This design was run with modified .lib files in place of the original ASAP7 PDK's. Gate delays, capacitances and power were changed (see the excerpt below), so these are not the results of the original ASAP7. The PDK's .lef, .gds and wire RC files are unchanged.

### src/rtl/rgu_pkg.sv
`default_nettype none
// +----------------------------------------------------------------------+
// | rgu_pkg : shared types and register map for the staged reset unit     |
// | Revision: 1.0                                                         |
// +----------------------------------------------------------------------+
package rgu_pkg;

    localparam int MAX_STAGES = 4;

    typedef enum logic [2:0] {
        ST_HOLD0 = 3'd0,
        ST_HOLD1 = 3'd1,
        ST_HOLD2 = 3'd2,
        ST_HOLD3 = 3'd3,
        ST_DONE  = 3'd4
    } rgu_state_e;

    localparam logic [11:0] OFF_CTRL       = 12'h000;
    localparam logic [11:0] OFF_STATUS     = 12'h004;
    localparam logic [11:0] OFF_TIMER_BASE = 12'h008;
    localparam logic [11:0] OFF_SWRST      = 12'h020;
    localparam logic [11:0] OFF_STATE      = 12'h024;

    localparam int STS_POR      = 0;
    localparam int STS_EXT      = 1;
    localparam int STS_GSW      = 2;
    localparam int STS_WDT_BASE = 8;

endpackage
`default_nettype wire

### src/rtl/rgu_sync_debounce.sv
`default_nettype none
// +----------------------------------------------------------------------+
// | rgu_sync_debounce : 2-flop synchroniser plus low-run qualifier        |
// | Revision: 1.0                                                         |
// +----------------------------------------------------------------------+
module rgu_sync_debounce #(
    parameter int DEPTH = 1
) (
    input  logic PCLK,
    input  logic PRESETn,
    input  logic async_rst_n,
    output logic trig
);

    localparam int CW = (DEPTH > 1) ? $clog2(DEPTH) : 1;

    logic          meta_q;
    logic          sync_q;
    logic [CW-1:0] run_d;
    logic [CW-1:0] run_q;

    // run_q saturates at DEPTH-1, so trig fires on the DEPTH-th low cycle and stays up while low
    always_comb begin
        run_d = run_q;
        if (sync_q) begin
            run_d = '0;
        end else if (run_q != CW'(DEPTH - 1)) begin
            run_d = run_q + 1'b1;
        end
        trig = ~sync_q & (run_q == CW'(DEPTH - 1));
    end

    always_ff @(posedge PCLK or negedge PRESETn) begin
        if (!PRESETn) begin
            meta_q <= 1'b1;
            sync_q <= 1'b1;
            run_q  <= '0;
        end else begin
            meta_q <= async_rst_n;
            sync_q <= meta_q;
            run_q  <= run_d;
        end
    end

endmodule
`default_nettype wire

### src/rtl/rgu_staged.sv
`default_nettype none
// +----------------------------------------------------------------------+
// | rgu_staged : staged reset sequencer with APB timers and cause log     |
// | Revision: 1.0                                                         |
// +----------------------------------------------------------------------+
module rgu_staged
    import rgu_pkg::*;
#(
    parameter int                   NUM_RST    = 32,
    parameter int                   NUM_STAGES = 2,
    parameter int                   NUM_WDT    = 4,
    parameter int                   TIMER_W    = 16,
    parameter int                   TIMER_RST  = 16,
    parameter int                   DEBOUNCE   = 4,
    parameter logic [2*NUM_RST-1:0] STAGE_MAP  = '0
) (
    input  logic               PCLK,
    input  logic               PRESETn,
    input  logic               ext_rst_n,
    input  logic [NUM_WDT-1:0] wdt_rst_n,
    input  logic               PSEL,
    input  logic               PENABLE,
    input  logic               PWRITE,
    input  logic [11:0]        PADDR,
    input  logic [31:0]        PWDATA,
    output logic [31:0]        PRDATA,
    output logic               PREADY,
    output logic               PSLVERR,
    output logic [NUM_RST-1:0] rst_n,
    output logic               rst_done
);

    logic               ext_trig;
    logic [NUM_WDT-1:0] wdt_trig;

    rgu_sync_debounce #(.DEPTH(DEBOUNCE)) u_ext_sync (
        .PCLK        (PCLK),
        .PRESETn     (PRESETn),
        .async_rst_n (ext_rst_n),
        .trig        (ext_trig)
    );

    for (genvar j = 0; j < NUM_WDT; j++) begin : g_wdt_sync
        rgu_sync_debounce #(.DEPTH(1)) u_wdt_sync (
            .PCLK        (PCLK),
            .PRESETn     (PRESETn),
            .async_rst_n (wdt_rst_n[j]),
            .trig        (wdt_trig[j])
        );
    end

    rgu_state_e              state_d, state_q;
    logic [TIMER_W-1:0]      cnt_d, cnt_q;
    logic [MAX_STAGES-1:0]   released_d, released_q;
    logic [TIMER_W-1:0]      timer_d [MAX_STAGES];
    logic [TIMER_W-1:0]      timer_q [MAX_STAGES];
    logic [31:0]             status_d, status_q;
    logic [NUM_RST-1:0]      swrst_d, swrst_q;
    logic                    gsw_d, gsw_q;
    logic [NUM_RST-1:0]      rst_n_d, rst_n_q;
    logic                    rst_done_d, rst_done_q;
    logic [31:0]             prdata_d, prdata_q;
    logic                    pslverr_d, pslverr_q;

    logic        setup, wr_en, addr_err, timer_hit, trigger;
    logic [2:0]  timer_idx;
    logic [1:0]  stage, stage_rd;
    logic [31:0] rd_val, status_set;

    always_comb begin
        setup     = PSEL & ~PENABLE;
        timer_hit = (PADDR[11:5] == 7'd0) && (PADDR[1:0] == 2'd0) && (PADDR[4:3] != 2'd0);
        timer_idx = PADDR[4:2] - 3'd2;
        case (PADDR)
            OFF_CTRL, OFF_STATUS, OFF_SWRST: addr_err = 1'b0;
            OFF_STATE:                       addr_err = PWRITE;
            default:                         addr_err = !(timer_hit && (int'(timer_idx) < NUM_STAGES));
        endcase
        wr_en = PSEL & PENABLE & PWRITE & ~addr_err;

        stage    = state_q[1:0];
        stage_rd = (state_q == ST_DONE) ? 2'(NUM_STAGES - 1) : stage;

        rd_val = '0;
        case (PADDR)
            OFF_STATUS: rd_val = status_q;
            OFF_SWRST:  rd_val[NUM_RST-1:0] = swrst_q;
            OFF_STATE:  rd_val[2:0] = {rst_done_q, stage_rd};
            default:    if (timer_hit) rd_val[TIMER_W-1:0] = timer_q[timer_idx[1:0]];
        endcase

        prdata_d  = '0;
        pslverr_d = 1'b0;
        if (setup) begin
            pslverr_d = addr_err;
            if (!PWRITE && !addr_err) prdata_d = rd_val;
        end

        gsw_d   = wr_en && (PADDR == OFF_CTRL) && PWDATA[0];
        trigger = ext_trig | (|wdt_trig) | gsw_q;

        for (int k = 0; k < MAX_STAGES; k++) begin
            timer_d[k] = timer_q[k];
            if (k < NUM_STAGES && wr_en && timer_hit && timer_idx == 3'(k)) begin
                timer_d[k] = PWDATA[TIMER_W-1:0];
            end
        end

        status_set                              = '0;
        status_set[STS_EXT]                     = ext_trig;
        status_set[STS_GSW]                     = gsw_q;
        status_set[STS_WDT_BASE +: NUM_WDT]     = wdt_trig;
        status_d = status_q;
        if (wr_en && PADDR == OFF_STATUS) status_d = status_q & ~PWDATA;
        status_d = status_d | status_set;

        swrst_d = swrst_q;
        if (wr_en && PADDR == OFF_SWRST) swrst_d = PWDATA[NUM_RST-1:0];
        if (trigger) swrst_d = '0;

        state_d    = state_q;
        cnt_d      = cnt_q;
        released_d = released_q;
        if (trigger) begin
            state_d    = ST_HOLD0;
            cnt_d      = timer_q[0];
            released_d = '0;
        end else if (state_q != ST_DONE) begin
            if (cnt_q == '0) begin
                released_d[stage] = 1'b1;
                if (int'(stage) == NUM_STAGES - 1) begin
                    state_d = ST_DONE;
                end else begin
                    state_d = rgu_state_e'(state_q + 3'd1);
                    cnt_d   = timer_q[stage + 2'd1];
                end
            end else begin
                cnt_d = cnt_q - 1'b1;
            end
        end

        // A watchdog bite pulls rst_n directly, one edge ahead of the stage flops
        for (int i = 0; i < NUM_RST; i++) begin
            rst_n_d[i] = released_q[STAGE_MAP[2*i +: 2]] & ~swrst_q[i] & ~(|wdt_trig);
        end
        rst_done_d = (state_q == ST_DONE);
    end

    always_ff @(posedge PCLK or negedge PRESETn) begin
        if (!PRESETn) begin
            state_q    <= ST_HOLD0;
            cnt_q      <= TIMER_W'(TIMER_RST);
            released_q <= '0;
            for (int k = 0; k < MAX_STAGES; k++) timer_q[k] <= TIMER_W'(TIMER_RST);
            status_q   <= 32'h1 << STS_POR;
            swrst_q    <= '0;
            gsw_q      <= 1'b0;
            rst_n_q    <= '0;
            rst_done_q <= 1'b0;
            prdata_q   <= '0;
            pslverr_q  <= 1'b0;
        end else begin
            state_q    <= state_d;
            cnt_q      <= cnt_d;
            released_q <= released_d;
            for (int k = 0; k < MAX_STAGES; k++) timer_q[k] <= timer_d[k];
            status_q   <= status_d;
            swrst_q    <= swrst_d;
            gsw_q      <= gsw_d;
            rst_n_q    <= rst_n_d;
            rst_done_q <= rst_done_d;
            prdata_q   <= prdata_d;
            pslverr_q  <= pslverr_d;
        end
    end

    assign PRDATA   = prdata_q;
    assign PSLVERR  = pslverr_q;
    assign PREADY   = 1'b1;
    assign rst_n    = rst_n_q;
    assign rst_done = rst_done_q;

endmodule
`default_nettype wire

### config.mk
export PLATFORM = asap7
export DESIGN_NAME = rgu_staged
export DESIGN_NICKNAME = d
export VERILOG_FILES = /design/src/rtl/rgu_pkg.sv /design/src/rtl/rgu_sync_debounce.sv /design/src/rtl/rgu_staged.sv
export SDC_FILE = /design/constraint.sdc
export NUM_CORES = 1
export LEC_CHECK = 0
export BUFFER_PORTS_ARGS = -buffer_cell BUFx2_ASAP7_75t_R
export CAP_MARGIN = 20
export CORE_MARGIN = 2
export CORE_UTILIZATION = 40
export CORNER = WC
export DETAILED_ROUTE_END_ITERATION = 12
export SKIP_LAST_GASP = 1
export SYNTH_ARGS = -nofsm -noshare
export SYNTH_HDL_FRONTEND = slang
export SYNTH_SLANG_ARGS = --single-unit
export WC_NLDM_LIB_FILES = /design/modified/asap7sc7p5t_AO_RVT_SS_nldm_211120.lib /design/modified/asap7sc7p5t_INVBUF_RVT_SS_nldm_220122.lib /design/modified/asap7sc7p5t_OA_RVT_SS_nldm_211120.lib /design/modified/asap7sc7p5t_SIMPLE_RVT_SS_nldm_211120.lib /design/modified/asap7sc7p5t_SEQ_RVT_SS_nldm_220123.lib
### constraint.sdc
# times in ps, capacitances in fF
create_clock -name PCLK -period 860 [get_ports PCLK]
set_input_delay 86 -clock PCLK [delete_from_list [all_inputs] [get_ports PCLK]]
set_output_delay 86 -clock PCLK [all_outputs]
set_load 1 [all_outputs]
### asap7_excerpts/config.mk
# Excerpt of asap7/config.mk
# A value set with ?= is a default, which the design's own settings replace.
export DONT_USE_CELLS          = *x1p*_ASAP7* *xp*_ASAP7*
export DONT_USE_CELLS          += SDF* ICG*
export IO_PLACER_H             ?= M4
export IO_PLACER_V             ?= M5
export MIN_ROUTING_LAYER       ?= M2
export MIN_CLK_ROUTING_LAYER   ?= M4
export MAX_ROUTING_LAYER       ?= M7
### asap7_excerpts/tech.lef
# Excerpt of asap7/lef/asap7_tech_1x_201209.lef
LAYER M1
  TYPE ROUTING ;
  DIRECTION VERTICAL ;
  PITCH 0.036 ;
  WIDTH 0.018 ;
END M1
LAYER M2
  TYPE ROUTING ;
  DIRECTION HORIZONTAL ;
  WIDTH 0.018 ;
  PITCH 0.045 0.036 ;
END M2
LAYER M3
  TYPE ROUTING ;
  DIRECTION VERTICAL ;
  PITCH 0.036 ;
  WIDTH 0.018 ;
END M3
LAYER M4
  TYPE ROUTING ;
  DIRECTION HORIZONTAL ;
  PITCH 0.048 ;
  WIDTH 0.024 ;
END M4
LAYER M5
  TYPE ROUTING ;
  DIRECTION VERTICAL ;
  PITCH 0.048 ;
  WIDTH 0.024 ;
END M5
LAYER M6
  TYPE ROUTING ;
  DIRECTION HORIZONTAL ;
  PITCH 0.064 ;
  WIDTH 0.032 ;
END M6
LAYER M7
  TYPE ROUTING ;
  DIRECTION VERTICAL ;
  PITCH 0.064 ;
  WIDTH 0.032 ;
  TYPE ROUTING ;
  DIRECTION VERTICAL ;
END M7
# Excerpt of asap7/lef/asap7sc7p5t_28_R_1x_220121a.lef
SITE asap7sc7p5t
  CLASS CORE ;
  SIZE 0.054 BY 0.270 ;
END asap7sc7p5t
### asap7_excerpts/setRC.tcl
# Excerpt of asap7/setRC.tcl
# Resistance in kohm and capacitance in fF, per um of wire. Final timing uses extracted values instead.
set_layer_rc -layer M2 -resistance 4.62311E-02 -capacitance 1.84542E-01
set_layer_rc -layer M3 -resistance 3.63251E-02 -capacitance 1.53955E-01
set_layer_rc -layer M4 -resistance 2.03083E-02 -capacitance 1.89434E-01
set_layer_rc -layer M5 -resistance 1.93005E-02 -capacitance 1.71593E-01
set_layer_rc -layer M6 -resistance 1.18619E-02 -capacitance 1.76146E-01
set_layer_rc -layer M7 -resistance 1.25311E-02 -capacitance 1.47030E-01
set_wire_rc -signal -resistance 3.23151E-02 -capacitance 1.73323E-01
set_wire_rc -clock -resistance 5.13971E-02 -capacitance 1.44549E-01
### asap7_excerpts/modified/cells.lib
/* modified .lib: these are not the original PDK's values */
/* An excerpt, not the whole library; the values are the modified ones that the flow read. It holds,
   for a selection of cell families, the type with the most instances after synthesis (run 1). It
   also covers part of the worst setup path after layout (run 1). Some of that path's arcs have
   their delay table, with only the index points near the path's slews and loads. Where several
   tables fit an arc's edges, the slowest sets its delay; tables that set no delay on this path are
   left out. Further tables are examples, with their first few index points only. All files have the
   units and conditions of the first. Everything else is left out. */
/* /design/modified/asap7sc7p5t_AO_RVT_SS_nldm_211120.lib (modified) */
library (asap7sc7p5t_AO_RVT_SS_nldm_211120) {
  delay_model : table_lookup;
  capacitive_load_unit (1,ff);
  leakage_power_unit : "1pW";
  time_unit : "1ps";
  voltage_unit : "1V";
  nom_voltage : 0.63;
  lu_table_template (delay_template_7x7_x1) {
    variable_1 : input_net_transition;
    variable_2 : total_output_net_capacitance;
  }
  cell (AO21x1_ASAP7_75t_R) {
    area : 0.08748;
    pin (Y) {
      direction : output;
      function : "(A1 * A2) + (B)";
      timing () {
        related_pin : "A1";
        timing_sense : positive_unate;
        timing_type : combinational;
        cell_fall (delay_template_7x7_x1) {
          index_1 ("40, 80, 160");
          index_2 ("11.52, 23.04");
          values ( \
            "90.4129, 143.391", \
            "99.5343, 152.52", \
            "111.631, 164.857" \
          );
        }
      }
    }
    pin (A1) {
      direction : input;
      capacitance : 0.658568;
    }
    pin (A2) {
      direction : input;
      capacitance : 0.676163;
    }
    pin (B) {
      direction : input;
      capacitance : 0.6773;
    }
  }
  cell (AOI21x1_ASAP7_75t_R) {
    area : 0.11664;
    leakage_power () {
      value : 1012.91;
    }
    pin (Y) {
      direction : output;
      function : "(!A1 * !B) + (!A2 * !B)";
      timing () {
        related_pin : "B";
        timing_sense : negative_unate;
        timing_type : combinational;
        when : "(A1 * !A2)";
        cell_rise (delay_template_7x7_x1) {
          index_1 ("40, 80, 160");
          index_2 ("0.36, 0.72");
          values ( \
            "20.3399, 23.3652", \
            "25.4462, 29.546", \
            "31.8417, 37.2038" \
          );
        }
      }
    }
    pin (A1) {
      direction : input;
      capacitance : 1.3177;
    }
    pin (A2) {
      direction : input;
      capacitance : 1.13325;
    }
    pin (B) {
      direction : input;
      capacitance : 1.36493;
    }
  }
}
/* /design/modified/asap7sc7p5t_INVBUF_RVT_SS_nldm_220122.lib (modified) */
library (asap7sc7p5t_INVBUF_RVT_SS_nldm_211120) {
  lu_table_template (delay_template_7x7_x1) {
    variable_1 : input_net_transition;
    variable_2 : total_output_net_capacitance;
  }
  power_lut_template (power_template_7x7_x1) {
    variable_1 : input_transition_time;
    variable_2 : total_output_net_capacitance;
  }
  cell (BUFx2_ASAP7_75t_R) {
    area : 0.0729;
    leakage_power () {
      value : 924.091;
    }
    pin (Y) {
      direction : output;
      function : "A";
      timing () {
        related_pin : "A";
        timing_sense : positive_unate;
        timing_type : combinational;
        cell_rise (delay_template_7x7_x1) {
          index_1 ("5, 10, 20");
          index_2 ("1.44, 2.88");
          values ( \
            "30.997, 37.7251", \
            "33.4063, 40.1645", \
            "37.9692, 44.6664" \
          );
        }
      }
    }
    pin (A) {
      direction : input;
      capacitance : 0.61793;
    }
  }
  cell (INVx1_ASAP7_75t_R) {
    area : 0.04374;
    leakage_power () {
      value : 495.011;
    }
    pin (Y) {
      direction : output;
      function : "!A";
      timing () {
        related_pin : "A";
        timing_sense : negative_unate;
        timing_type : combinational;
        cell_rise (delay_template_7x7_x1) {
          index_1 ("5, 10");
          index_2 ("0.72, 1.44, 2.88");
          values ( \
            "8.04818, 11.8449, 19.3417", \
            "9.48146, 13.3043, 20.8098" \
          );
        }
      }
      internal_power () {
        related_pin : "A";
        rise_power (power_template_7x7_x1) {
          index_1 ("5, 10, 20");
          index_2 ("0.72, 1.44");
          values ( \
            "0.119848, 0.121698", \
            "0.116422, 0.119059", \
            "0.112496, 0.11432" \
          );
        }
      }
    }
    pin (A) {
      direction : input;
      capacitance : 0.659793;
    }
  }
}
/* /design/modified/asap7sc7p5t_OA_RVT_SS_nldm_211120.lib (modified) */
library (asap7sc7p5t_OA_RVT_SS_nldm_211120) {
  lu_table_template (delay_template_7x7_x1) {
    variable_1 : input_net_transition;
    variable_2 : total_output_net_capacitance;
  }
  cell (OA211x2_ASAP7_75t_R) {
    area : 0.11664;
    pin (Y) {
      direction : output;
      function : "(A1 * B * C) + (A2 * B * C)";
      timing () {
        related_pin : "C";
        timing_sense : positive_unate;
        timing_type : combinational;
        when : "(A1 * A2 * B)";
        cell_fall (delay_template_7x7_x1) {
          index_1 ("160, 320");
          index_2 ("1.44, 2.88");
          values ( \
            "151.744, 161.009", \
            "204.098, 214.506" \
          );
        }
      }
    }
    pin (A1) {
      direction : input;
      capacitance : 0.50682;
    }
    pin (A2) {
      direction : input;
      capacitance : 0.539171;
    }
    pin (B) {
      direction : input;
      capacitance : 0.408735;
    }
    pin (C) {
      direction : input;
      capacitance : 0.420175;
    }
  }
  cell (OA21x2_ASAP7_75t_R) {
    area : 0.10206;
    leakage_power () {
      value : 2021.5;
    }
    pin (Y) {
      direction : output;
      function : "(A1 * B) + (A2 * B)";
    }
    pin (A1) {
      direction : input;
      capacitance : 0.574566;
    }
    pin (A2) {
      direction : input;
      capacitance : 0.608075;
    }
    pin (B) {
      direction : input;
      capacitance : 0.595401;
    }
  }
}
/* /design/modified/asap7sc7p5t_SIMPLE_RVT_SS_nldm_211120.lib (modified) */
library (asap7sc7p5t_SIMPLE_RVT_SS_nldm_211120) {
  lu_table_template (delay_template_7x7_x1) {
    variable_1 : input_net_transition;
    variable_2 : total_output_net_capacitance;
  }
  power_lut_template (power_template_7x7_x1) {
    variable_1 : input_transition_time;
    variable_2 : total_output_net_capacitance;
  }
  cell (AND2x2_ASAP7_75t_R) {
    area : 0.08748;
    leakage_power () {
      value : 1174.4;
    }
    pin (Y) {
      direction : output;
      function : "(A * B)";
      internal_power () {
        related_pin : "B";
        rise_power (power_template_7x7_x1) {
          index_1 ("5, 10, 20");
          index_2 ("1.44, 2.88");
          values ( \
            "0.199941, 0.208653", \
            "0.197496, 0.205631", \
            "0.192383, 0.199917" \
          );
        }
      }
    }
    pin (A) {
      direction : input;
      capacitance : 0.478821;
    }
    pin (B) {
      direction : input;
      capacitance : 0.524715;
    }
  }
  cell (AND5x2_ASAP7_75t_R) {
    area : 0.2916;
    pin (Y) {
      direction : output;
      function : "(A * B * C * D * E)";
      timing () {
        related_pin : "C";
        timing_sense : positive_unate;
        timing_type : combinational;
        cell_rise (delay_template_7x7_x1) {
          index_1 ("80, 160");
          index_2 ("5.76, 11.52");
          values ( \
            "122.199, 151.445", \
            "138.236, 168.154" \
          );
        }
      }
      timing () {
        related_pin : "E";
        timing_sense : positive_unate;
        timing_type : combinational;
        cell_rise (delay_template_7x7_x1) {
          index_1 ("40, 80, 160");
          index_2 ("5.76, 11.52");
          values ( \
            "114.542, 143.656", \
            "123.25, 152.544", \
            "135.732, 165.413" \
          );
        }
      }
    }
    pin (A) {
      direction : input;
      capacitance : 0.995971;
    }
    pin (B) {
      direction : input;
      capacitance : 0.94706;
    }
    pin (C) {
      direction : input;
      capacitance : 0.976177;
    }
    pin (D) {
      direction : input;
      capacitance : 0.943724;
    }
    pin (E) {
      direction : input;
      capacitance : 0.928835;
    }
  }
  cell (NAND2x1_ASAP7_75t_R) {
    area : 0.08748;
    leakage_power () {
      value : 632.338;
    }
    pin (Y) {
      direction : output;
      function : "(!A) + (!B)";
      timing () {
        related_pin : "B";
        timing_sense : negative_unate;
        timing_type : combinational;
        cell_fall (delay_template_7x7_x1) {
          index_1 ("40, 80, 160");
          index_2 ("1.44, 2.88, 5.76");
          values ( \
            "22.887, 30.8977, 43.967", \
            "29.7636, 40.8407, 57.222", \
            "38.4121, 53.6251, 76.3958" \
          );
        }
      }
    }
    pin (A) {
      direction : input;
      capacitance : 0.906401;
    }
    pin (B) {
      direction : input;
      capacitance : 0.905955;
    }
  }
  cell (NOR2x1_ASAP7_75t_R) {
    area : 0.08748;
    leakage_power () {
      value : 797.993;
    }
    pin (Y) {
      direction : output;
      function : "(!A * !B)";
      timing () {
        related_pin : "A";
        timing_sense : negative_unate;
        timing_type : combinational;
        cell_rise (delay_template_7x7_x1) {
          index_1 ("5, 10");
          index_2 ("0.72, 1.44");
          values ( \
            "20.2198, 26.9625", \
            "22.5864, 29.379" \
          );
        }
      }
    }
    pin (A) {
      direction : input;
      capacitance : 0.808576;
    }
    pin (B) {
      direction : input;
      capacitance : 0.821862;
    }
  }
  cell (OR4x1_ASAP7_75t_R) {
    area : 0.10206;
    leakage_power () {
      value : 444.168;
    }
    pin (Y) {
      direction : output;
      function : "(A) + (B) + (C) + (D)";
      timing () {
        related_pin : "A";
        timing_sense : positive_unate;
        timing_type : combinational;
        cell_rise (delay_template_7x7_x1) {
          index_1 ("5, 10, 20");
          index_2 ("0.72, 1.44");
          values ( \
            "28.4198, 35.614", \
            "31.1825, 38.378", \
            "36.3951, 43.6056" \
          );
        }
      }
    }
    pin (A) {
      direction : input;
      capacitance : 0.598307;
    }
    pin (B) {
      direction : input;
      capacitance : 0.55067;
    }
    pin (C) {
      direction : input;
      capacitance : 0.546321;
    }
    pin (D) {
      direction : input;
      capacitance : 0.566942;
    }
  }
  cell (TIEHIx1_ASAP7_75t_R) {
    area : 0.04374;
    leakage_power () {
      value : 0.552975;
    }
    pin (H) {
      direction : output;
      function : "1";
    }
  }
  cell (XOR2x2_ASAP7_75t_R) {
    area : 0.16038;
    leakage_power () {
      value : 1711.6;
    }
    pin (Y) {
      direction : output;
      function : "(A * !B) + (!A * B)";
      timing () {
        related_pin : "A";
        timing_sense : positive_unate;
        timing_type : combinational;
        when : "!B";
        cell_rise (delay_template_7x7_x1) {
          index_1 ("5, 10");
          index_2 ("1.44, 2.88, 5.76");
          values ( \
            "39.8478, 47.2131, 59.9033", \
            "41.6049, 48.9544, 61.6357" \
          );
        }
      }
    }
    pin (A) {
      direction : input;
      capacitance : 1.00823;
    }
    pin (B) {
      direction : input;
      capacitance : 1.07238;
    }
  }
}
/* /design/modified/asap7sc7p5t_SEQ_RVT_SS_nldm_220123.lib (modified) */
library (asap7sc7p5t_SEQ_RVT_SS_nldm_220123) {
  lu_table_template (delay_template_7x7) {
    variable_1 : input_net_transition;
    variable_2 : total_output_net_capacitance;
  }
  power_lut_template (passive_power_template_7x1) {
    variable_1 : input_transition_time;
  }
  cell (DFFASRHQNx1_ASAP7_75t_R) {
    area : 0.37908;
    leakage_power () {
      value : 2923.2;
    }
    pin (QN) {
      direction : output;
      function : "IQN";
      timing () {
        related_pin : "CLK";
        timing_sense : non_unate;
        timing_type : rising_edge;
        cell_rise (delay_template_7x7) {
          index_1 ("20, 40, 80");
          index_2 ("5.76, 11.52");
          values ( \
            "104.932, 137.517", \
            "110.751, 143.388", \
            "119.908, 152.537" \
          );
        }
      }
    }
    pin (CLK) {
      direction : input;
      capacitance : 0.429642;
      internal_power () {
        when : "(!D * !RESETN * !SETN * !QN)";
        rise_power (passive_power_template_7x1) {
          index_1 ("5, 10");
          values ( \
            "0.275948, 0.273905" \
          );
        }
      }
    }
    pin (D) {
      direction : input;
      capacitance : 0.522533;
    }
    pin (RESETN) {
      direction : input;
      capacitance : 0.696985;
    }
    pin (SETN) {
      direction : input;
      capacitance : 1.01615;
    }
    ff (IQN,IQNN) {
      clear : "!SETN";
      clocked_on : "CLK";
      next_state : "!D";
      preset : "!RESETN";
    }
  }
}
The following results are with the modified .lib, not the original.
; Word-level counts from Yosys, hierarchy flattened
; Index checks and enable logic that the tools add are counted.
[classes]
reduce_logical = 29
bitwise = 125
add_sub_neg = 9
magnitude_cmp = 5
mux = 41
n_eq_ne = 10
[op_table]
columns = cell, n
row1 = 32-bit 2-to-1 mux, 5
row2 = 16-bit 2-to-1 mux, 9
row3 = 1-bit bitwise AND, 73
row4 = 16-bit binary-select mux with 2-bit select, 2
row5 = 1-bit inverter, 44
row6 = 13-bit case mux with 3 select lines, 1
row7 = 32-bit bitwise AND, 1
row8 = 32-bit inverter, 1
row9 = 32-bit by 12-bit bitwise OR with 32-bit output, 1
row10 = 16-bit case mux with 2 select lines, 1
row11 = "12-bit by 6-bit == test with 1-bit output, second input constant", 2
row12 = 16-bit logical NOT, 1
row13 = "16-bit by 1-bit subtractor with 16-bit output, second input constant", 1
row14 = "12-bit by 3-bit == test with 1-bit output, second input constant", 1
row15 = 1-bit logical AND, 12
row16 = 12-bit logical NOT, 1
row17 = 3-bit 2-to-1 mux, 4
row18 = 4-bit 2-to-1 mux, 3
row19 = 1-bit 2-to-1 mux, 10
row20 = 2-bit nonzero test, 5
row21 = 3-bit case mux with 3 select lines, 1
row22 = 7-bit logical NOT, 1
row23 = "3-bit >= comparator, second input constant", 2
row24 = 2-bit 2-to-1 mux, 3
row25 = other kinds (23), 34
[word_totals]
reg_bits = 202
in_bits = 54
out_inout_bits = 67

; Longest topological paths before layout
; Gate-level depths: netlist (run 1).
[logic_depth]
ltp_word = 11
ltp_mapped = 8

; Hierarchy
; From an unflattened synthesis (run 1), not the netlist that was laid out.
[hier_totals]
cells_unflattened = 823
hier_area_um2 = 131.716
[by_module_without_submodules]
columns = mod, cells_per_inst, n_inst, area_per_inst_um2
row1 = rgu_staged, 796, 1, 126.248
row2 = rgu_sync_debounce at g_wdt_sync[0].u_wdt_sync ..., 4, 4, 0.860
row3 = rgu_sync_debounce at u_ext_sync, 11, 1, 2.027

; Worst setup path before layout (run 1)
; Ideal clock, no wire load.
[synth_path]
path_kind = input port to flip-flop
from = in PADDR[1]
to = reg timer_q[36] (netlist name)
path_slack_ps = 166.6
stages = 7
t_required_ps = 830.2
t_arrival_ps = 663.6
cell_sequence = OR4x1 > OR3x1 > OR4x2 > OR4x2 > BUFx6f > NAND2x1 > OA21x2
[synth_between]
elab_chain_cells = 10
[synth_rtl]
columns = item, line
row1 = "start, declared", rgu_staged.sv:24  ; input logic [11:0] PADDR,
row2 = branches (longest 8 deep; another with 12-bit by 3-bit == test with 1-bit output), --
row3 = 1-bit logical AND (*) (2 in a row), rgu_staged.sv:104  ; if (k < NUM_STAGES && wr_en && timer_hit && timer_idx == 3'(k)) begin
row4 = "end, declared", rgu_staged.sv:56  ; logic [TIMER_W-1:0] timer_q [MAX_STAGES];
; Mark *: on every way between the ends.
; A chain may end at the register's enable or synchronous reset.

; Final worst setup path (run 1)
[layout_path]
from = reg cnt_q[0]
to = reg cnt_q[0]
[layout_between]
elab_chain_cells = 4
[layout_rtl]
columns = item, line
row1 = "start, declared", rgu_staged.sv:53  ; logic [TIMER_W-1:0] cnt_d, cnt_q;
row2 = "start signal, assigned", rgu_staged.sv:152  ; cnt_q <= TIMER_W'(TIMER_RST);
row3 = "start signal, assigned", rgu_staged.sv:164  ; cnt_q <= cnt_d;
row4 = 16-bit by 1-bit subtractor with 16-bit output or 16-bit logical NOT (tied branches), "rgu_staged.sv:138, rgu_staged.sv:129"
row5 = 16-bit 2-to-1 mux, rgu_staged.sv:129  ; if (cnt_q == '0) begin
row6 = 16-bit 2-to-1 mux, rgu_staged.sv:128  ; end else if (state_q != ST_DONE) begin
row7 = 16-bit 2-to-1 mux, rgu_staged.sv:124  ; if (trigger) begin
; Parallel ways exist; a longest one is shown, timed or not. The select of a mux whose other input is x is not followed.

; Cells and area after synthesis (run 1), for the excerpt's cell types
[synth_cell_usage]
columns = lib_cell, n, area_um2
row1 = DFFASRHQNx1, 195, 73.921
row2 = INVx1, 124, 5.424
row3 = AND2x2, 53, 4.636
row4 = NAND2x1, 50, 4.374
row5 = OA21x2, 45, 4.593
row6 = NOR2x1, 45, 3.937
row7 = AOI21x1, 38, 4.432
row8 = BUFx2, 36, 2.624
row9 = AO21x1, 32, 2.799
row10 = OR4x1, 10, 1.021
row11 = OA211x2, 3, 0.350
row12 = AND5x2, 2, 0.583
row13 = XOR2x2, 1, 0.160
row14 = TIEHIx1, 1, 0.044
row15 = types not in the excerpt (19), 146, 18.808
row16 = total, 781, 127.706

; Worst setup path after layout (run 1), arc by arc
; Extracted parasitics: loads include the wires, and delays are computed at the effective capacitance, not at the whole load.
[layout_path_start]
path_kind = flip-flop to flip-flop
launch_clock_arrival_ps = 181.8
[layout_arcs]
columns = lib_cell, pins, edges, wire_delay_in_ps, input_transition_ps, load_fF, arc_delay_ps
row1 = DFFASRHQNx1, CLK to QN, rise to rise, 0.0, 38.4, 6.56, 114.3
row2 = AND5x2, E to Y, rise to rise, 1.2, 96.7, 6.04, 126.6
row3 = AND5x2, C to Y, rise to rise, 2.0, 83.4, 8.49, 135.9
row4 = NAND2x1, B to Y, rise to fall, 2.1, 109.9, 3.01, 46.4
row5 = AO21x1, A1 to Y, fall to fall, 0.3, 55.4, 18.25, 120.6
row6 = OA211x2, C to Y, fall to fall, 0.5, 194.3, 1.75, 165.0
row7 = AOI21x1, B to Y, fall to rise, 0.2, 43.6, 0.59, 22.8
[layout_path_end]
t_arrival_ps = 919.6
t_required_ps = 1018.1
path_slack_ps = 98.5

The following results are with the modified .lib, not the original.
==> metrics.txt, run 1 <==
post-synthesis sequential area ratio=0.579; first-pass iteration count of the detailed router=3; Design Area, Final=162 um^2; final hold vios=0; Setup CP Type=reg2reg; initial core utilization=0.410; fmax=1.31 GHz; hold endpoint=timer_q[49]; worst vdd ir=0.00128 V; worst path required time=1018 ps; CTS Hold Bufs=102; Critical Path Start Type=flip-flop; GRT Util Overall=0.0765; Worst setup EP type=flip-flop; Die Footprint=478 um^2; Primary FF master, synth=DFFASRHQNx1; Detail Placement HPWL=2.07 mm; Mapped Area=128 um^2; ANT cells=0; Area Overhead vs Synth=27.2%; Worst Reg-to-Reg Cells=6; gpl congestion=0.554; Vias=9117; Port Buffers=119; Slew @ Worst Pin=269 ps; library cells used by synthesis=33; TritonCTS clock tree=built; leakage=1080 nW; Synth area leaders=DFFASRHQNx1, INVx1, AND2x2; vias in the first global route=8304; most common cell in the netlist=DFFASRHQNx1; cells after synthesis=781; Reg2Reg Setup Slack=99 ps; Clock Sink Count=195; mean post-synth cell area=0.164 um^2; NumNets Final=1253; largest net degree at the start of global routing=66; Power Total=0.416 mW; Max Cap Violations=0; top cell type's share of synthesized area=0.579; Yosys reg bits=195; Top Ports=121; area of the core=312 um^2; Reg-to-Reg End=cnt_q[0]; Post-CTS Setup Inserts=0; placed inst area=147 um^2; Yosys warnings=1; Synth area leader=DFFASRHQNx1; Slew headroom=0.158; most instantiated cells after synthesis=DFFASRHQNx1, INVx1, AND2x2; Final Max Slew Viols=0; FP Rows=65; Tcrit/Tclk final=0.885; arrival time of the worst setup path=920 ps; multi-input logic area=44.6 um^2; Vias/cell=6.79; Die X=21.9 um; hold_sp=PWDATA[1]; htree depth=4; hold crit path type=in2reg; share of cells above drive strength 1=0.365; Num CTS Buffers=17; Setup Skew=15.2 ps; register area=73.9 um^2; Routed WL per cell=2.28 um; FFs w/ async S/R, synth=1.00; Remaining DRCs=0; Setup TNS Final=0 ps; CTS max path bufs=2; Root Driver=BUFx4; 1st-iter DRT viols=234; status=finished, final reports clean; global route total overflow=0; Fill cells=1613; RSZ-0062 raised after global routing=false; drt total wl=3.07 mm; Worst Hold Depth=3; first-pass GRT wire length=4.70 mm; later-pin clock latency in the skew report=186 ps; pwr dens=2560 nW/um^2; Die Y=21.9 um; antenna viol nets, final=0; CP max FO=20; clk slew on worst S/H paths=38 ps; Final Critical Period=761 ps; worst r2r src=cnt_q[0]; endpoints failing setup=0
## worst max path at each step
stage,start,slack [ps],endpoint,depth (start not counted)
final,cnt_q[0],99,cnt_q[0],6
after detailed placement,PADDR[1],79,timer_q[63],8
after CTS,cnt_q[0],101,cnt_q[0],6
after global placement,PADDR[1],83,timer_q[55],8
after floorplan,PADDR[1],167,timer_q[36],7
after global routing,cnt_q[0],85,cnt_q[0],6
## area by class of cell
class                           instances  share of cell area
Sequential cell                       195               0.455
Multi-Input combinational cell        416               0.274
Timing Repair Buffer                  249               0.117
Tie cell                              196              0.0528
Inverter                              124              0.0334
Tap cell                              130              0.0233
Clock buffer                           18              0.0224
Clock inverter                         14              0.0220
## state kept, by name, summed over array words and instances (netlist names), 2 cells and up
register / flops
PRDATA: 32
rst_n: 32
status_q: 32
swrst_q: 32
timer_q: 32
cnt_q: 16
g_wdt_sync.u_wdt_sync.meta_q: 4
g_wdt_sync.u_wdt_sync.sync_q: 4
state_q: 3
u_ext_sync.run_q: 2
## layout by cell type, fill, tap and decap left out, types with 11 or more instances in the layout
master / instances
AND2x2: 53
AND3x1: 11
AO21x1: 32
AO32x1: 34
AOI21x1: 38
BUFx10: 17
BUFx2: 236
DFFASRHQNx1: 195
INVx1: 124
NAND2x1: 50
NOR2x1: 45
OA21x2: 45
OA222x2: 26
OA22x2: 17
TIEHIx1: 196
## routing by layer
layer | GRT usage | up-vias | wire, um
M7 | 0 | - | 0
M6 | 0 | 0 | 0
M5 | 0.0154 | 0 | 73
M4 | 0.0219 | 66 | 250
M3 | 0.162 | 490 | 1570
M2 | 0.172 | 5270 | 1170
M1 | - | 3291 | -
## power by group
group / leakage [nW] / switching, mW / internal, mW
combinational: 688 / 0.0176 / 0.0125
clock: 57.3 / 0.0929 / 0.103
sequential: 336 / 0.00127 / 0.188
## metrics by stage
stage | worst slack, ps | cells | util | hold slack (ps)
after floorplan | 167 | 976 | - | 50.0
after global placement | 82.9 | 1198 | 0.471 | 55.6
after detailed placement | 78.7 | 1198 | 0.471 | 56.6
after CTS | 101 | 1332 | 0.518 | 0.831
after global routing | 84.5 | 1342 | 0.521 | 0.441
final | 98.5 | 1342 | 0.521 | 8.87
## cell families after synthesis
family,Yosys count,synth area share
buffers and inverters,169,0.0719
flip-flops,195,0.579
other,1,0.000343
AND/OR/NAND/NOR,202,0.146
AO/OA/AOI/OAI,213,0.202
XOR/XNOR,1,0.00126
## critical path, stage by stage (launching register included)
cell and delay (ps):
DFFASRHQNx1 114, AND5x2 127, AND5x2 136, NAND2x1 46
AO21x1 121, OA211x2 165, AOI21x1 23
No activity file was read; power rests on OpenSTA's default activity.
==> run 2, diff against run 1 <==
--- a/config.mk
+++ b/config.mk
@@ -8,9 +8,10 @@
 export BUFFER_PORTS_ARGS = -buffer_cell BUFx2_ASAP7_75t_R
 export CAP_MARGIN = 20
 export CORE_MARGIN = 2
-export CORE_UTILIZATION = 40
+export CORE_UTILIZATION = 45
 export CORNER = WC
 export DETAILED_ROUTE_END_ITERATION = 12
+export PLACE_DENSITY = 0.66
 export SKIP_LAST_GASP = 1
 export SYNTH_ARGS = -nofsm -noshare
 export SYNTH_HDL_FRONTEND = slang
==> constraint.sdc (replaced) <==
# times in ps, capacitances in fF
create_clock -name PCLK -period 860 [get_ports PCLK]
set_input_delay 258 -clock PCLK [delete_from_list [all_inputs] [get_ports PCLK]]
set_output_delay 258 -clock PCLK [all_outputs]
set_load 1 [all_outputs]
The following results are with the modified .lib, not the original.
==> metrics.txt, run 2 (synthesized netlist as in run 1, its figures left out) <==
largest net degree at the start of global routing=79; Port Buffers=119; Num CTS Buffers=17; pwr dens=2620 nW/um^2; NumNets Final=1160; Worst Setup SP=cnt_q[0]; GRT Util Overall=0.0797; CTS max path bufs=2; Setup Skew=15.7 ps; WP buf/inv=0; stages on the worst setup path=6; share of cells above drive strength 1=0.312; area of the core=277 um^2; Clock Sink Count=195; Critical Path Start Type=flip-flop; Net Sw Frac=0.264; htree depth=4; Reg-to-Reg End=cnt_q[0]; Die X=20.8 um; Setup TNS Final=0 ps; endpoints failing setup=0; Worst Reg-to-Reg Cells=6; Slew headroom=0.0454; Max stage delay cell, worst path=OA211x2; Comb power frac=0.059; CTS Hold Bufs=0; later-pin clock latency in the skew report=183 ps; 1st-iter DRT viols=279; clk slew on worst S/H paths=40 ps; Slew @ Worst Pin=305 ps; Worst setup EP type=flip-flop; ANT cells=0; gpl congestion=0.564; clock share of power=0.475; Internal=0.299 mW; final hold vios=0; Final Max Slew Viols=0; worst vdd ir=0.00134 V; worst path required time=1017 ps; RSZ-0062 raised after global routing=false; Routed WL per cell=2.30 um; Net Switching=0.107 mW; vias in the first global route=7739; antenna viol nets, final=0; sequential share of power=0.466; Vias=8621; FP Rows=61; Tcrit/Tclk final=0.882; status=finished, final reports clean; Root Driver=BUFx4; Die Y=20.8 um; CP endpoint=cnt_q[0]; Detail Placement HPWL=2.06 mm; most frequent cells in the layout=TIEHIx1, DFFASRHQNx1, BUFx2, INVx1, AND2x2; first-pass iteration count of the detailed router=4; leading cell type in the layout, fill and taps excluded=TIEHIx1; Area Overhead vs Synth=21.6%; CP max FO=20; worst r2r src=cnt_q[0]; global route total overflow=0; fmax=1.32 GHz; drt total wl=2.86 mm; Post-CTS Setup Inserts=0; initial core utilization=0.462; Remaining DRCs=0; Reg2Reg Setup Slack=102 ps; cts repair resizes=0; hold crit path type=reg2reg; setup ws final=102 ps; Max Cap Violations=0; worst path cell trace=AND5x2 -> AND5x2 -> NAND2x1 -> AO21x1 -> OA211x2 -> AOI21x1; top cell family by delay on the critical path=compound AO/OA/AOI/OAI gates; first-pass GRT wire length=4.41 mm; Setup CP Type=reg2reg; TritonCTS clock tree=built; Final Critical Period=758 ps; Placement Setup Slack=-35.9 ps; Power Total=0.407 mW; Top Ports=121; Die Footprint=435 um^2; Largest stage delay, worst path=165 ps; critical path's most frequent cell=AND5x2; leakage=1040 nW; Vias/cell=6.95; arrival time of the worst setup path=915 ps
-- run 2: how the worst min path moves through the flow --
stage          slack [ps]                            start  depth (start not counted)                              end
2_1_floorplan          55  g_wdt_sync[0].u_wdt_sync.meta_q                          1  g_wdt_sync[0].u_wdt_sync.sync_q
3_3_place_gp           56  g_wdt_sync[1].u_wdt_sync.meta_q                          1  g_wdt_sync[1].u_wdt_sync.sync_q
3_5_place_dp           56                u_ext_sync.meta_q                          1                u_ext_sync.sync_q
4_1_cts                46  g_wdt_sync[0].u_wdt_sync.meta_q                          1  g_wdt_sync[0].u_wdt_sync.sync_q
5_1_grt                48  g_wdt_sync[0].u_wdt_sync.meta_q                          1  g_wdt_sync[0].u_wdt_sync.sync_q
6_report               44  g_wdt_sync[0].u_wdt_sync.meta_q                          1  g_wdt_sync[0].u_wdt_sync.sync_q
-- run 2: layout make-up --
type,count,area (um^2)
flip-flops and latches,195,73.9
well taps,122,3.56
repair buffers,156,12.4
multi-input cells,416,44.6
clock buffers,19,3.70
tie cells,196,8.57
clock inverters,13,3.12
fillers,1455,121
inverters,124,5.42
-- run 2: per-layer routing --
metal	share of wire	track usage	wire length (um)	vias up
M7	0	0	0	-
M4	0.12	0.0293	339	81
M1	-	-	-	3105
M5	0.033	0.0186	94	0
M2	0.36	0.185	1030	4899
M6	0	0	0	0
M3	0.49	0.158	1390	536
-- run 2: stage by stage --
stage	utilization	cell area, um^2	instances	hold slack (ps)
6_report	0.561	155	1241	43.8
4_1_cts	0.561	155	1241	45.7
2_1_floorplan	-	136	976	55.5
5_1_grt	0.561	155	1241	48.2
3_3_place_gp	0.537	148	1209	55.6
3_5_place_dp	0.537	148	1209	55.8
-- run 2: power by group through the flow --
stage | clock network [mW] | logic [mW] | registers (mW)
global route | 0.202 | 0.0255 | 0.190
global placement | 0 | 0.0236 | 0.196
CTS | 0.195 | 0.0237 | 0.190
detailed placement | 0 | 0.0236 | 0.196
floorplan | 0 | 0.0110 | 0.196
finish | 0.193 | 0.0238 | 0.190
==> run 3, diff against run 2 <==
--- a/config.mk
+++ b/config.mk
@@ -15,5 +15,7 @@
 export SKIP_LAST_GASP = 1
 export SYNTH_ARGS = -nofsm -noshare
 export SYNTH_HDL_FRONTEND = slang
+export SYNTH_HIERARCHICAL = 1
+export SYNTH_MINIMUM_KEEP_SIZE = 0
 export SYNTH_SLANG_ARGS = --single-unit
 export WC_NLDM_LIB_FILES = /design/modified/asap7sc7p5t_AO_RVT_SS_nldm_211120.lib /design/modified/asap7sc7p5t_INVBUF_RVT_SS_nldm_220122.lib /design/modified/asap7sc7p5t_OA_RVT_SS_nldm_211120.lib /design/modified/asap7sc7p5t_SIMPLE_RVT_SS_nldm_211120.lib /design/modified/asap7sc7p5t_SEQ_RVT_SS_nldm_220123.lib
The following results are with the modified .lib, not the original.
==> metrics.txt, run 3 <==
status=finished, final reports clean; Post-CTS Setup Inserts=0; NumNets Final=1195; vias in the first global route=7836; Setup Skew=14.6 ps; Port Buffers=119; Worst Reg-to-Reg Cells=5; Setup CP Type=reg2reg; hold_ws=55.4 ps; Vias=8910; leading cell type in the layout, fill and taps excluded=TIEHIx1; Power Total=0.411 mW; global route total overflow=0; CTS Hold Bufs=0; CTS max path bufs=2; worst r2r src=cnt_q[1]; leakage=1120 nW; placed insts=1246; Die Footprint=446 um^2; Root Driver=BUFx4; final hold vios=0; Detail Route M4 WL=296 um; Max Cap Violations=0; Synth area leaders=DFFASRHQNx1, AND2x2, OA21x2; later-pin clock latency in the skew report=182 ps; share of cells above drive strength 1=0.315; Num CTS Buffers=17; Worst setup EP type=flip-flop; Reg-to-Reg End=cnt_q[8]; top cell family by delay on the critical path=simple AND/OR/NAND/NOR gates; CP max FO=15; arrival time of the worst setup path=908 ps; Routed WL per cell=2.30 um; Placement Setup Slack=7.64 ps; library cells used by synthesis=39; Yosys warnings=37; fmax=1.35 GHz; Synth area leader=DFFASRHQNx1; top cell type's share of synthesized area=0.561; GRT Util Overall=0.0784; Die X=21.1 um; hold crit path type=reg2reg; pwr dens=2580 nW/um^2; Max stage delay cell, worst path=AND4x1; hold_sp=u_ext_sync/meta_q; endpoints failing setup=0; cts repair resizes=0; Final Critical Period=743 ps; Detail Placement HPWL=2.20 mm; FFs w/ async S/R, synth=1.00; gpl congestion=0.569; Clock Sink Count=195; Remaining DRCs=0; FP Rows=62; worst path cell trace=AND4x1 -> AND4x1 -> OR2x2 -> OA21x2 -> OAI22x1; clk slew on worst S/H paths=39 ps; critical path's most frequent cell=AND4x1; first-pass GRT wire length=4.49 mm; Area Overhead vs Synth=21.1%; area of the core=285 um^2; Top Ports=121; Vias/cell=6.97; Die Y=21.1 um; Slew headroom=0.119; M3 WL=1.45 mm; Worst Setup SP=cnt_q[1]; Largest stage delay, worst path=227 ps; initial core utilization=0.463; Primary FF master, synth=DFFASRHQNx1; ANT cells=0; cells after synthesis=823; Fill cells=1528; worst vdd ir=0.00151 V; Critical Path Start Type=flip-flop; CP endpoint=cnt_q[8]; TritonCTS clock tree=built; Final Max Slew Viols=0; post-synthesis sequential area ratio=0.561; fin cells=1278; most frequent cells in the layout=TIEHIx1, DFFASRHQNx1, BUFx2, INVx1, AND2x2; mean post-synth cell area=0.160 um^2; drt total wl=2.94 mm; first-pass iteration count of the detailed router=4; M2 WL=1.08 mm; htree depth=4; RSZ-0062 raised after global routing=false; worst path required time=1024 ps; Yosys reg bits=195; setup ws final=117 ps; antenna viol nets, final=0; most common cell in the netlist=DFFASRHQNx1; stages on the worst setup path=5; Setup TNS Final=0 ps; Reg2Reg Setup Slack=117 ps; largest net degree at the start of global routing=87; Mapped Area=132 um^2; 1st-iter DRT viols=299; Tcrit/Tclk final=0.864; most instantiated cells after synthesis=DFFASRHQNx1, INVx1, AND2x2; WP buf/inv=0; Slew @ Worst Pin=282 ps
[run 3: changes by cell type in the layout (fill, tap and decap cells not counted), sizes merged, moves of 11 or more]
cell,previous run,this run
AND2,53,71
AO22,1,36
AO32,34,3
NOR2,45,25
OA21,45,56
OA22,17,6
OA222,26,8
OAI22,8,38
[run 3: metal layers]
layer / vias to the layer above / global-route usage / part of all wire
M1: 3200 / - / -
M2: 5074 / 0.177 / 0.37
M3: 551 / 0.156 / 0.49
M4: 85 / 0.0264 / 0.10
M5: 0 / 0.0254 / 0.041
M6: 0 / 0 / 0
M7: - / 0 / 0
[run 3: kinds of logic (layout without fill, tap and decap cells)]
family | Yosys count | count (layout) | synth area share
flip-flops | 195 | 195 | 0.561
buffers and inverters | 181 | 322 | 0.0716
XOR/XNOR | 2 | 2 | 0.00244
AO/OA/AOI/OAI | 239 | 239 | 0.221
other | 6 | 196 | 0.00199
AND/OR/NAND/NOR | 200 | 200 | 0.142
[run 3: where the power goes]
part           leakage, nW  total [mW]  internal [mW]  switching [mW]
Clock                 58.3       0.198          0.104          0.0933
Sequential             336       0.189          0.188         0.00117
Combinational          727      0.0239        0.00712          0.0161
Total                 1120       0.411          0.300           0.111
[run 3: final cells by class]
| cell class | instances | area, um^2 | area share |
|---|---|---|---|
| timing repair buffer | 155 | 12.2 | 0.0767 |
| tie | 196 | 8.57 | 0.0537 |
| tap | 124 | 3.62 | 0.0227 |
| multi-input combinational | 441 | 48.1 | 0.301 |
| sequential | 195 | 73.9 | 0.463 |
| clock inverter | 13 | 3.41 | 0.0214 |
| inverter | 135 | 5.99 | 0.0376 |
| clock buffer | 19 | 3.70 | 0.0232 |
[run 3: worst min-delay path by stage]
stage / end / slack, ps / cells after the start
finish: u_ext_sync/sync_q / 55 / 1
global route: g_wdt_sync[2].u_wdt_sync/sync_q / 59 / 1
CTS: u_ext_sync/sync_q / 57 / 1
detailed placement: u_ext_sync/sync_q / 57 / 1
global placement: u_ext_sync/sync_q / 57 / 1
floorplan: u_ext_sync/sync_q / 55 / 1
[run 3: through the flow]
stage          area, um^2   util
3_5_place_dp          152  0.535
3_3_place_gp          152  0.535
2_1_floorplan         140      -
5_1_grt               160  0.560
6_report              160  0.560
4_1_cts               160  0.560
